===== src/rtl/seg_fade_pkg.sv =====
// Shared constants and helpers for the segment fade/PWM output stage.
// Exports SEG_COUNT, NO_SEG and fade_term(), the fade prescaler terminal count.
package seg_fade_pkg;

    localparam int SEG_COUNT = 7;
    localparam logic [2:0] NO_SEG = 3'd7;

    // Terminal count of the fade prescaler: (2^width >> 2*(3-rate)) - 1.
    // Each rate step below 3 makes the decay four times faster.
    function automatic logic [31:0] fade_term(
        input logic [1:0]  rate,
        input int unsigned width
    );
        logic [1:0]  inv;
        logic [31:0] full;
        inv  = 2'd3 - rate;
        full = 32'd1 << width;
        return (full >> {inv, 1'b0}) - 32'd1;
    endfunction

endpackage


===== src/rtl/seg_fade_channel.sv =====
// One segment channel: brightness level with light/decay priority,
// and PWM compare producing a registered led_on bit.
// Ports: clk, reset (async active-low), i_light, i_tick, i_enable,
//        i_pwm_cnt (current PWM slot), o_led (registered lit flag).
module seg_fade_channel #(
    parameter int FADE_WIDTH = 5
) (
    input  logic                  clk,
    input  logic                  reset,
    input  logic                  i_light,
    input  logic                  i_tick,
    input  logic                  i_enable,
    input  logic [FADE_WIDTH-1:0] i_pwm_cnt,
    output logic                  o_led
);

    logic [FADE_WIDTH-1:0] r_level;
    logic                  r_led;

    // A light request wins over a same-cycle decay tick.
    always_ff @(posedge clk or negedge reset) begin
        if (!reset) begin
            r_level <= '0;
        end else if (i_light) begin
            r_level <= '1;
        end else if (i_tick) begin
            r_level <= r_level >> 1;
        end
    end

    // Strict compare: level 0 is never lit, full level misses one slot.
    always_ff @(posedge clk or negedge reset) begin
        if (!reset) begin
            r_led <= 1'b0;
        end else begin
            r_led <= i_enable & (r_level > i_pwm_cnt);
        end
    end

    assign o_led = r_led;

endmodule


===== src/rtl/segment_fade_pwm.sv =====
// Fading-trail 7-segment driver: step events light a segment at full level,
// levels decay by halving on fade ticks, and a shared PWM timebase drives pins.
// Ports: clk, reset (async active-low), step_valid, step_seg[2:0],
//        fade_rate[1:0], enable, seg_out[6:0], frame_start.
module segment_fade_pwm
    import seg_fade_pkg::*;
#(
    parameter int FADE_WIDTH         = 5,
    parameter int PWM_PRESCALE_WIDTH = 6,
    parameter int FADE_TICK_WIDTH    = 16,
    parameter int COMMON_ANODE       = 1
) (
    input  logic                 clk,
    input  logic                 reset,
    input  logic                 step_valid,
    input  logic [2:0]           step_seg,
    input  logic [1:0]           fade_rate,
    input  logic                 enable,
    output logic [SEG_COUNT-1:0] seg_out,
    output logic                 frame_start
);

    logic [PWM_PRESCALE_WIDTH-1:0] r_pwm_div;
    logic [FADE_WIDTH-1:0]         r_pwm_cnt;
    logic [FADE_TICK_WIDTH-1:0]    r_fade_cnt;
    logic                          r_frame_start;

    logic                          w_div_full;
    logic                          w_wrap;
    logic [FADE_TICK_WIDTH-1:0]    w_term;
    logic                          w_fade_tick;
    logic [SEG_COUNT-1:0]          w_light;
    logic [SEG_COUNT-1:0]          w_led_on;

    assign w_div_full = &r_pwm_div;
    assign w_wrap     = w_div_full & (&r_pwm_cnt);

    always_ff @(posedge clk or negedge reset) begin
        if (!reset) begin
            r_pwm_div     <= '0;
            r_pwm_cnt     <= '0;
            r_frame_start <= 1'b0;
        end else begin
            r_pwm_div     <= r_pwm_div + 1'b1;
            r_frame_start <= w_wrap;
            if (w_div_full) begin
                r_pwm_cnt <= r_pwm_cnt + 1'b1;
            end
        end
    end

    // Terminal count follows fade_rate live; the >= compare means a
    // switch to a faster rate past the new term ticks on the next clk.
    assign w_term = FADE_TICK_WIDTH'(
        fade_term(fade_rate, FADE_TICK_WIDTH));
    assign w_fade_tick = (r_fade_cnt >= w_term);

    always_ff @(posedge clk or negedge reset) begin
        if (!reset) begin
            r_fade_cnt <= '0;
        end else if (w_fade_tick) begin
            r_fade_cnt <= '0;
        end else begin
            r_fade_cnt <= r_fade_cnt + 1'b1;
        end
    end

    for (genvar i = 0; i < SEG_COUNT; i++) begin : g_ch
        assign w_light[i] = step_valid
                          & (step_seg != NO_SEG)
                          & (step_seg == 3'(i));

        seg_fade_channel #(
            .FADE_WIDTH (FADE_WIDTH)
        ) u_ch (
            .clk       (clk),
            .reset     (reset),
            .i_light   (w_light[i]),
            .i_tick    (w_fade_tick),
            .i_enable  (enable),
            .i_pwm_cnt (r_pwm_cnt),
            .o_led     (w_led_on[i])
        );
    end

    assign seg_out     = (COMMON_ANODE != 0) ? ~w_led_on : w_led_on;
    assign frame_start = r_frame_start;

endmodule


===== config.mk =====
export PLATFORM = asap7
export DESIGN_NAME = segment_fade_pwm
export DESIGN_NICKNAME = d
export VERILOG_FILES = /design/src/rtl/seg_fade_pkg.sv /design/src/rtl/seg_fade_channel.sv /design/src/rtl/segment_fade_pwm.sv
export SDC_FILE = /design/constraint.sdc
export NUM_CORES = 1
export LEC_CHECK = 0
export BUFFER_PORTS_ARGS = -buffer_cell BUFx3_ASAP7_75t_R
export CAP_MARGIN = 25
export CORE_UTILIZATION = 58
export CORNER = TC
export CTS_BUF_LIST = BUFx16f_ASAP7_75t_R
export CTS_CLUSTER_SIZE = 25
export DETAILED_ROUTE_END_ITERATION = 16
export HOLD_SLACK_MARGIN = 3.0
export PLACE_DENSITY = 0.85
export SLEW_MARGIN = 5
export SYNTH_ARGS = -nofsm -noshare
export SYNTH_HDL_FRONTEND = slang
export SYNTH_HIERARCHICAL = 1
export SYNTH_MINIMUM_KEEP_SIZE = 0
export SYNTH_SLANG_ARGS = --single-unit
export TNS_END_PERCENT = 50

===== constraint.sdc =====
# times in ps, capacitances in fF
create_clock -name clk -period 510 [get_ports clk]
set_input_delay 102 -clock clk [delete_from_list [all_inputs] [get_ports clk]]
set_output_delay 102 -clock clk [all_outputs]
set_load 2 [all_outputs]

== Yosys cells after proc, flatten, opt, wreduce, memory -nomap -nowiden ==
Cells that the tools add are included.
Storage, ports and cells
  register bits: 70
  input port bits: 9
  logic and storage cells: 81
  output and inout port bits: 8
Operators by class
  bitwise operators: 17
  shift operators: 1
  eq/ne operators: 7
  reductions and logical operators: 10
  magnitude comparators: 8
  multiplexer cells: 15
  add/sub/neg operators: 5
Operators by type and width (count)
  $mux 5: 14
  $gt 5x5->1: 7
  $shr 17x3->16 const A: 1
  $add 16x1->16 const B: 1
  $and 1x1->1: 16
  $ge 16x16->1: 1
  $mux 16: 1
  $sub 16x1->16 const B: 1
  $reduce_bool 2->1: 7
  $eq 3x3->1 const B: 3
  $not 7->7: 1
  $add 6x1->6 const B: 1
  $eq 3x2->1 const B: 2
  $reduce_and 6->1: 1
  $add 5x1->5 const B: 1
  $reduce_and 5->1: 1
  $eq 3x1->1 const B: 1
  $logic_not 3->1: 1
  $ne 3x3->1 const B: 1
  $sub 2x2->2 const A: 1

== Longest topological paths before layout ==
Gate-level depths: netlist (run 1).
  word-level depth: 6
  mapped depth: 8

== Cells and area by module ==
The synthesis (run 1) kept the hierarchy.
Modules (own cells, without submodules)
  seg_fade_channel: instances 7, cells an instance 30, area each 4.549 µm²
  segment_fade_pwm: instances 1, cells an instance 142, area each 21.156 µm²

== Worst setup path before layout (run 1) ==
OpenSTA, ideal clock, no wires.
  path type: register to register
  start: register r_fade_cnt[0]
  end: register g_ch[6].u_ch.r_level[2]
  arrival: 339.3 ps
  path slack: 143.2 ps
  clock period less this slack: 366.8 ps
  stages on the path, launching flop included: 9
  required time: 482.5 ps
  path through: DFFASRHQNx1 -> OR5x1 -> OR4x1 -> BUFx6f -> OA21x2 -> INVx5 -> INVx1 -> AO21x1 -> NAND2x1
On the way
  cells in the longest elaborated chain, start to end: 2
Ends and longest elaborated chain
  start, declared: RTL line segment_fade_pwm.sv:25  | logic [FADE_TICK_WIDTH-1:0] r_fade_cnt;
  start signal, assigned: RTL line segment_fade_pwm.sv:64  | r_fade_cnt <= r_fade_cnt + 1'b1;
  $ge 16x16->1: RTL line segment_fade_pwm.sv:56  | assign w_fade_tick = (r_fade_cnt >= w_term);
  via w_fade_tick: RTL line segment_fade_pwm.sv:31  | logic w_fade_tick;
  $reduce_bool 2->1 (no line)
  end signal, assigned: RTL line seg_fade_channel.sv:27  | r_level <= r_level >> 1;
  end, declared: RTL line seg_fade_channel.sv:17  | logic [FADE_WIDTH-1:0] r_level;
The timed path passes the listed nets, and every way through them passes these cells.
A chain may end at the register's enable or synchronous reset.

== Final worst setup path (run 1) ==
  start: register r_fade_cnt[0]
  end: register g_ch[0].u_ch.r_level[3]
On the way
  cells in the longest elaborated chain, start to end: 2
Ends and longest elaborated chain (RTL line)
  $ge 16x16->1: segment_fade_pwm.sv:56
  via w_fade_tick: segment_fade_pwm.sv:31
  $reduce_bool 2->1 (no line)
  end signal, assigned: seg_fade_channel.sv:27
  end, declared: seg_fade_channel.sv:17
The timed path passes the listed nets, and every way through them passes these cells.

==> impl_metrics.tcl, run 1 <==
set metrics [dict create \
    status "finished, final reports clean" \
    cts_root_buf "BUFx16f" \
    rows 35 \
    cellLeakagePower_nw 51.2 \
    firstDrtPassIters 4 \
    wl_um 849 \
    hold_end "r_pwm_div[0]" \
    rsz0062_at_grt "no" \
    initial_utilization_pct 59.0 \
    r2r_start "r_fade_cnt[0]" \
    hold_viol_final 0 \
    worstReg2RegEnd "g_ch[0].u_ch/r_level[3]" \
    m2_length_um 309 \
    r2r_slack_ps 91 \
    grt_usage_pct 8.01 \
    wl_per_cell_um 1.65 \
    yosysTopAreaCell "DFFASRHQNx1" \
    power.switching_fraction_pct 24.7 \
    io_pins 17 \
    die_area_um2 134 \
    wl_m3_um 449 \
    synth_top_area_share_pct 50.1 \
    coreArea_um2 89.8 \
    crit_arrival_ps 443 \
    hold_buffers 0 \
    ys_types 31 \
    io_buffers 16 \
    drive_gt1_share_pct 28.7 \
    place_congestion 0.570 \
    critical-path-max-stage-delay_ps 74 \
    drc 0 \
    seq_power_share_pct 37.8 \
    fillCellCount 462 \
    async_reset_ff_share_pct 100 \
    multi_input_area_um2 23.6 \
    holdPathStages 0 \
    holdCritPathClass "reg2reg" \
    min_from "r_pwm_div[0]" \
    clkPwrFrac_pct 57.4 \
    ant_nets 0 \
    crit_type "reg2reg" \
    power.density_nw_per_um2 5420 \
    layout.nets 448 \
    clkTransAtPathRegs_ps 10 \
    cts_resized 0 \
    worstRegToRegCells 7 \
    maxCapViolations 0 \
    clk_path_buf_depth 2 \
    area_growth_pct 17.3 \
    syn_area_per_cell_um2 0.151 \
    worstMarginPinSlew_ps 227 \
    critical_path.cell_chain "OR5x1 -> OR4x1 -> OA21x2 -> INVx5 -> INVx1 -> AO21x1 -> NAND2x1" \
    syn_area_um2 53.0 \
    tritoncts "done" \
    route.m4.wl_um 76 \
    routed_via_density 6.67 \
    min_period_ps 419 \
    drtIter0Drc 110 \
    combPwrFrac_pct 4.8 \
    cts_sinks 70 \
    cts_setup_buffers 0 \
    grt_pass1_wl_um 1420 \
    vias 3420 \
    end_kind "flop" \
    netlist_instances 352 \
    slowest_stage "DFFASRHQNx1" \
    numCtsBuffers 9 \
    placed_cell_area_um2 58.9 \
    synth-seq-area-share_pct 50.1 \
    clock_latency_ps 48 \
    gr-total-overflow 0 \
    regArea_um2 26.5 \
    final_cell_mix "70 x DFFASRHQNx1, 70 x TIEHIx1, 51 x INVx1, 36 x AND2x2, 35 x AO21x1" \
    critPathTopFamily "simple AND/OR/NAND/NOR gates" \
    design_area_um2 62.2 \
    finish.utilization_pct 69.2 \
    relSlewSlack_pct 29.1 \
    fp.dieW_um 11.6 \
    finalCritPeriodShare_pct 82.2 \
    slew_viol_final 0 \
    grt_max_degree 71 \
    p_switching_mw 0.0831 \
    h-tree-depth 3 \
    yosysWarnings 39 \
    num_antenna_cells 0 \
    finalSetupTns_ps 0 \
    die_h_um 11.6 \
    critPathRequiredTime_ps 534 \
    dp_hpwl_um 580 \
    worstPathMaxFanout 43 \
    startpoint_type "flop" \
    ys_top_cells_by_area "DFFASRHQNx1 50%, AND2x2 5.9%, AO21x1 5.8%" \
    synth_flop_cell "DFFASRHQNx1" \
    internal_power_mw 0.254 \
    critical_path_buf_inv_count 2 \
    setup_violations 0 \
    synth_seq_cells 70 \
    ir_worst_vdd_mv 2.13 \
    grt_pass1_vias 3142 \
    fin_skew_ps 5.87 \
    max_freq_ghz 2.38 \
]
## synth_stat cells (2+ instances only)
cell type    instances
NAND2x1             31
AND4x1               4
AO21x1              35
AND3x2               4
XOR2x2               6
NOR2x1               2
OA22x2              15
XNOR2x2              3
AND2x2              36
INVx1               51
DFFASRHQNx1         70
AND3x1              10
OAI21x1             14
AND2x4               2
OR3x1                9
OR2x2               12
OR4x1                4
OA21x2               3
TIEHIx1              8
AO32x1               4
AO222x2              7
MAJx2                7
AOI221x1             7
## registers in the layout, summed over array words and instances (netlist names)
register,cells
frame_start,1
g_ch.u_ch/o_led,7
g_ch.u_ch/r_level,35
r_fade_cnt,16
r_pwm_cnt,5
r_pwm_div,6
## per-stage QoR
step	setup WS (ps)	total power [mW]	instances	hold slack [ps]
floorplan	143	0.138	414	55.5
global placement	116	0.145	498	57.5
detailed placement	107	0.145	498	60.0
finish	90.6	0.337	513	63.5
CTS	109	0.337	513	62.9
global route	83.1	0.344	513	64.9
## worst max-delay path by stage
| stage | cells after the start | to | start |
|---|---|---|---|
| final | 7 | g_ch[0].u_ch/r_level[3] | r_fade_cnt[0] |
| after global routing | 7 | g_ch[0].u_ch/r_level[3] | r_fade_cnt[0] |
| after CTS | 7 | g_ch[5].u_ch/r_level[2] | r_fade_cnt[0] |
| after detailed placement | 7 | g_ch[3].u_ch/r_level[2] | r_fade_cnt[0] |
| after global placement | 7 | g_ch[0].u_ch/r_level[2] | r_fade_cnt[0] |
| after floorplan | 8 | g_ch[6].u_ch/r_level[2] | r_fade_cnt[0] |
## final cells by class
cell class | count | area share (%)
multi-input cells | 220 | 37.9
tie cells | 70 | 4.92
flip-flops and latches | 70 | 42.7
clock inverters | 6 | 0.586
well taps | 70 | 3.28
inverters | 52 | 3.75
repair buffers | 16 | 2.25
clock buffers | 9 | 4.64
## power groups by stage
stage	Sequential [mW]	Clock, mW	Combinational (mW)
finish	0.127	0.193	0.0163
global route	0.127	0.199	0.0174
CTS	0.127	0.194	0.0162
detailed placement	0.129	0	0.0161
global placement	0.129	0	0.0160
floorplan	0.129	0	0.00900
## routing by layer
metal / global-route usage [%] / up-vias / share of wire (%)
M6: 0 / 0 / 0
M1: - / 1300 / -
M5: 2.16 / 0 / 1.6
M3: 17.1 / 208 / 53
M2: 17.8 / 1896 / 36
M4: 1.99 / 16 / 9.0
M7: 0 / - / 0
## kinds of logic (layout without fill, tap and decap cells)
| group | count (synthesis) | after routing | share of synthesized area [%] |
|---|---|---|---|
| buffers and inverters | 54 | 83 | 4.81 |
| and+or+nand+nor | 116 | 116 | 19.8 |
| other | 8 | 70 | 0.660 |
| DFF | 70 | 70 | 50.1 |
| xor gates and xnor gates | 9 | 9 | 2.72 |
| AOI/OAI and AO/OA | 88 | 88 | 20.2 |
| adders and majority gates | 7 | 7 | 1.73 |
No activity file was read; power rests on OpenSTA's default activity.
==> run 2: changes to the inputs <==
Settings changed: ABC_AREA set to 1.
Clock period 510 ps to 430 ps, I/O delays scaled along.
==> run 2 against run 1 <==
Via count up 2.2%. Hold slack worse by 8.0 ps. Cell count up 8.6%. Die area up 6.2%. Fmax up 27%. Highest routed layer unchanged. Register-to-register slack better by 9 ps.
==> impl_metrics.tcl, run 2 <==
set metrics [dict create \
    grt_pass1_vias 3408 \
    design_area_um2 66.4 \
    grt_max_degree 71 \
    power_mw 0.655 \
    initial_utilization_pct 59.4 \
    r2r_slack_ps 100 \
    maxCapViolations 0 \
    vias 3496 \
    critPathRequiredTime_ps 456 \
    hold_end "r_pwm_div[0]" \
    wl_um 878 \
    synth_seq_cells 70 \
    drc 0 \
    synth_xor_area_share_pct 5.91 \
    regMostFlops "g_ch.u_ch/r_level" \
    synth_top_area_share_pct 46.5 \
    worstPathMaxFanout 22 \
    die_h_um 11.9 \
    final_cell_mix "84 x INVx1, 70 x DFFASRHQNx1, 70 x TIEHIx1, 35 x AO21x1, 31 x NOR2x1" \
    fin_skew_ps 4.15 \
    grt_pass1_wl_um 1500 \
    ys_top_cells_by_area "DFFASRHQNx1 47%, INVx1 6.4%, AO21x1 5.4%" \
    ys_top_cells_by_count "83 x INVx1, 70 x DFFASRHQNx1, 35 x AO21x1" \
    rows 36 \
    grt_usage_pct 8.30 \
    dp_hpwl_um 613 \
    netlist_instances 391 \
    finalSetupTns_ps 0 \
    cts_resized 0 \
    fp.dieW_um 11.9 \
    yosysWarnings 39 \
    cts_sinks 70 \
    synth-seq-area-share_pct 46.5 \
    num_antenna_cells 0 \
    relSlewSlack_pct 30.8 \
    cts_root_buf "BUFx16f" \
    power.density_nw_per_um2 9860 \
    rsz0062_at_grt "no" \
    async_reset_ff_share_pct 100 \
    holdCritPathClass "reg2reg" \
    gr-total-overflow 0 \
    worstMarginPinSlew_ps 221 \
    tritoncts "done" \
    clkTransAtPathRegs_ps 10 \
    r2r_start "r_fade_cnt[0]" \
    cts_setup_buffers 0 \
    startpoint_type "flop" \
    synth_flop_cell "DFFASRHQNx1" \
    layout_commonest_cell "INVx1" \
    crit_type "reg2reg" \
    syn_area_per_cell_um2 0.146 \
    area_growth_pct 16.5 \
    setup_violations 0 \
    min_from "r_pwm_div[0]" \
    max_freq_ghz 3.03 \
    drtIter0Drc 80 \
    place_congestion 0.528 \
    finalCritPeriodShare_pct 76.8 \
    ir_worst_vdd_mv 3.51 \
    die_area_um2 142 \
    h-tree-depth 3 \
    ys_types 24 \
    routed_via_density 6.28 \
    worstRegToRegCells 9 \
    hold_buffers 0 \
    worstReg2RegEnd "g_ch[4].u_ch/r_level[3]" \
    largest_register_ff_count 35 \
    finish.utilization_pct 69.2 \
    fillCellCount 468 \
    synth_compound_area_share_pct 23.5 \
    hold_ws_ps 55.5 \
    placed_cell_area_um2 63.3 \
    clock_latency_ps 47 \
    ant_nets 0 \
    holdPathStages 0 \
    drive_gt1_share_pct 21.0 \
    min_period_ps 330 \
    synth_comb_area_leader "compound AO/OA/AOI/OAI gates" \
    wl_per_cell_um 1.58 \
    synthSimpleGateAreaFrac_pct 15.5 \
    numCtsBuffers 9 \
    slew_viol_final 0 \
    end_kind "flop" \
    crit_arrival_ps 357 \
    coreArea_um2 96.1 \
    syn_area_um2 57.0 \
    hold_viol_final 0 \
    cellLeakagePower_nw 45.6 \
    layout.nets 491 \
    io_pins 17 \
    yosysMostFrequentCell "INVx1" \
    status "finished, final reports clean" \
    yosysTopAreaCell "DFFASRHQNx1" \
    firstDrtPassIters 2 \
    io_buffers 16 \
    clk_path_buf_depth 2 \
    synth-adder-area-share_pct 0 \
]
-- run 2: cell types whose count changed after synthesis, sizes merged, moves of 11 or more --
cell	change
AO21	+28
AOI21	+18
OAI22	+13
AND2	-36
NOR2	+38
OA22	-15
NAND2	-14
OR2	-12
INV	+38
XOR2	+11
AOI22	+14
-- run 2: where the power goes --
group / switching (mW) / internal (mW) / total [mW]
Clock: 0.0799 / 0.146 / 0.225
Sequential: 0.0438 / 0.212 / 0.256
Combinational: 0.0822 / 0.0914 / 0.174
Total: 0.206 / 0.449 / 0.655
-- run 2: worst max path at each step --
stage,from,end,slack (ps),depth (start not counted)
6_report,r_fade_cnt[0],g_ch[4].u_ch/r_level[3],100,9
4_1_cts,r_fade_cnt[0],g_ch[4].u_ch/r_level[3],102,9
2_1_floorplan,r_fade_cnt[0],g_ch[0].u_ch/r_level[3],113,9
3_3_place_gp,r_fade_cnt[0],g_ch[4].u_ch/r_level[3],115,9
3_5_place_dp,r_fade_cnt[0],g_ch[4].u_ch/r_level[0],107,9
5_1_grt,r_fade_cnt[0],g_ch[4].u_ch/r_level[3],88,9
-- run 2: area by class of cell --
| class | instances | area [um2] | area share (%) |
|---|---|---|---|
| Clock buffer | 9 | 2.89 | 4.34 |
| Clock inverter | 5 | 0.277 | 0.417 |
| Inverter | 90 | 4.24 | 6.39 |
| Multi-Input combinational cell | 222 | 25.6 | 38.6 |
| Sequential cell | 70 | 26.5 | 39.9 |
| Tap cell | 72 | 2.10 | 3.16 |
| Tie cell | 70 | 3.06 | 4.61 |
| Timing Repair Buffer | 19 | 1.72 | 2.59 |
-- run 2: routing by layer --
metal | wire length [um] | GRT usage [%]
M2 | 310 | 18.0
M3 | 482 | 18.1
M4 | 77 | 2.43
M5 | 8 | 1.83
M6 | 0 | 0
M7 | 0 | 0
-- run 2: critical path: stages (launching register included) --
cell and delay (ps):
DFFASRHQNx1 74, NOR2x2 22, NAND2x2 33, NOR2x2 28, NAND2x2 17, OAI21x1 16, BUFx3 50, INVx4 21
AO21x1 23, AO21x2 17
-- run 2: through the flow --
stage,setup WS (ps),instances
after floorplan,113,453
after global placement,115,543
after detailed placement,107,543
after CTS,102,557
after global routing,87.5,557
final,99.7,557
-- run 2: kinds of logic after synthesis --
family,count (synthesis)
AO/OA/AOI/OAI,120
XOR/XNOR,21
AND/OR/NAND/NOR,81
flip-flops,70
buffers and inverters,91
other,8
==> run 3: changes to the inputs <==
Settings changed: ABC_AREA 1 to 0, CORE_UTILIZATION 58 to 55, PLACE_DENSITY 0.85 to 0.84.
Clock period 430 ps to 270 ps, I/O delays scaled along.
==> run 3 against run 2 <==
The flow now finishes with violations (setup timing). Largest power group is now clock. Via count up 4.4%. Routed wire length up 8.3%. Non-clock buffer count up 31. Register-to-register slack worse by 130 ps. Cell count down 0.54%.
==> impl_metrics.tcl, run 3 (synthesized netlist as in run 1, its figures left out) <==
set metrics [dict create \
    critical-path-max-stage-delay_ps 62 \
    final_cell_mix "70 x DFFASRHQNx1, 70 x TIEHIx1, 46 x BUFx3, 44 x INVx1, 36 x AND2x2" \
    ir_worst_vdd_mv 5.16 \
    setup_slack_ps -26.8 \
    firstDrtPassIters 4 \
    drtIter0Drc 75 \
    num_antenna_cells 0 \
    violations "setup timing" \
    fillCellCount 460 \
    route.m4.wl_um 89 \
    clk_path_buf_depth 2 \
    finalCritPeriodShare_pct 110 \
    grt_pass1_vias 3328 \
    grt_usage_pct 8.53 \
    slowest_stage "DFFASRHQNx1" \
    wl_m3_um 498 \
    area_growth_pct 25.1 \
    layout.nets 486 \
    fp.dieW_um 11.8 \
    hold_ws_ps 30.1 \
    status "finished with violations" \
    finish.utilization_pct 69.8 \
    rsz0062_at_grt "yes" \
    initial_utilization_pct 55.8 \
    gr-total-overflow 0 \
    cellLeakagePower_nw 60.7 \
    power.density_nw_per_um2 9780 \
    clkTransAtPathRegs_ps 10 \
    critical_path.cell_chain "OR5x1 -> OR4x1 -> OA21x2 -> BUFx6f -> INVx6 -> INVx4 -> AO21x1 -> NAND2x1" \
    hold_buffers 0 \
    startpoint_type "flop" \
    grt_max_degree 71 \
    pre_cts_ws_ps -34.2 \
    fin_skew_ps 3.05 \
    wl_per_cell_um 1.72 \
    cts_root_buf "BUFx16f" \
    drc 0 \
    io_buffers 16 \
    routed_via_density 6.59 \
    crit_arrival_ps 322 \
    dp_hpwl_um 613 \
    place_congestion 0.577 \
    numCtsBuffers 9 \
    crit_type "reg2reg" \
    end_kind "flop" \
    holdCritPathClass "in2async" \
    io_pins 17 \
    die_area_um2 140 \
    slew_viol_final 0 \
    max_freq_ghz 3.37 \
    critPathRequiredTime_ps 295 \
    power_mw 0.648 \
    wl_um 951 \
    setup_violations 34 \
    vias 3651 \
    rows 36 \
    hold_viol_final 0 \
    ant_nets 0 \
    regMostFlops "g_ch.u_ch/r_level" \
    worstPathMaxFanout 5 \
    drive_gt1_share_pct 36.1 \
    die_h_um 11.8 \
    maxCapViolations 0 \
    h-tree-depth 3 \
    clock_latency_ps 46 \
    largest_register_ff_count 35 \
    grt_pass1_wl_um 1520 \
    coreArea_um2 95.0 \
    m2_length_um 342 \
    tritoncts "done" \
    cts_sinks 70 \
    min_period_ps 297 \
    worstMarginPinSlew_ps 119 \
    relSlewSlack_pct 62.7 \
]
==> run 3: cell types whose count changed in the layout (fill, tap and decap cells not counted), moves of 10 or more <==
| cell | previous run | this run |
|---|---|---|
| AND2x2 | 2 | 36 |
| OA22x2 | 0 | 15 |
| OAI22x1 | 14 | 1 |
| OR2x2 | 0 | 12 |
| AOI21x1 | 19 | 1 |
| NAND3x1 | 10 | 0 |
| NAND2x1 | 14 | 31 |
| AOI22x1 | 14 | 0 |
| BUFx3 | 18 | 46 |
| NOR2x1 | 31 | 1 |
| AO21x2 | 28 | 0 |
| INVx1 | 84 | 44 |
| XOR2x2 | 17 | 6 |
==> run 3: metrics by stage <==
stage | std cells | instance area [um2] | TNS, ps
floorplan | 414 | 56.0 | -2552
global placement | 530 | 61.9 | -818
detailed placement | 530 | 61.9 | -899
CTS | 547 | 65.4 | -812
global route | 554 | 66.3 | -869
finish | 554 | 66.3 | -699
==> run 3: final cells by class <==
class                           count  area (um2)  share of cell area (%)
Timing Repair inverter              4       0.394                   0.594
Tap cell                           72        2.10                    3.17
Tie cell                           70        3.06                    4.62
Multi-Input combinational cell    220        23.6                    35.6
Clock inverter                      7       0.496                   0.748
Inverter                           52        2.61                    3.94
Timing Repair Buffer               50        4.58                    6.91
Sequential cell                    70        26.5                    40.0
Clock buffer                        9        2.89                    4.36
==> run 3: path summary, 6_finish.rpt <==
kind	startpoint	end	slack [ps]	cells past startpoint
hold / removal	reset	r_fade_cnt[6]	30	2
setup / recovery	r_fade_cnt[0]	g_ch[1].u_ch/r_level[3]	-27	8
setup reg to reg	r_fade_cnt[0]	g_ch[1].u_ch/r_level[3]	-27	8
max in group asynchronous	reset	g_ch[3].u_ch/r_level[4]	202	2
min in group clk	enable	g_ch[5].u_ch/o_led	39	3
hold reg to reg	g_ch[1].u_ch/r_level[4]	g_ch[1].u_ch/r_level[4]	66	1
==> run 3: power by group <==
| group | total, mW | internal [mW] | switching [mW] |
|---|---|---|---|
| Clock | 0.376 | 0.237 | 0.139 |
| Sequential | 0.240 | 0.237 | 0.00293 |
| Combinational | 0.0325 | 0.00920 | 0.0233 |
| Total | 0.648 | 0.483 | 0.165 |
==> run 3: worst max-delay path: cells and delay by family, from the launching register on <==
kind	cells	cell delay (ps)
AOI/OAI and AO/OA	2	53
buffers and inverters	3	47
and+or+nand+nor	3	108
DFF	1	62
==> run 3: timing repair <==
item,in CTS,in global routing
endpoints found under the setup margin,30,34
pin swaps,0,3
resized for setup,0,9
setup buffers,0,4
gates cloned,1,3
==> run 3: per-layer routing <==
metal	GRT usage [%]	up-vias	share of wire, %
M3	17.3	189	52
M5	2.80	0	2.1
M1	-	1377	-
M4	2.04	20	9.4
M2	19.9	2065	36
M6	0	0	0
M7	0	-	0
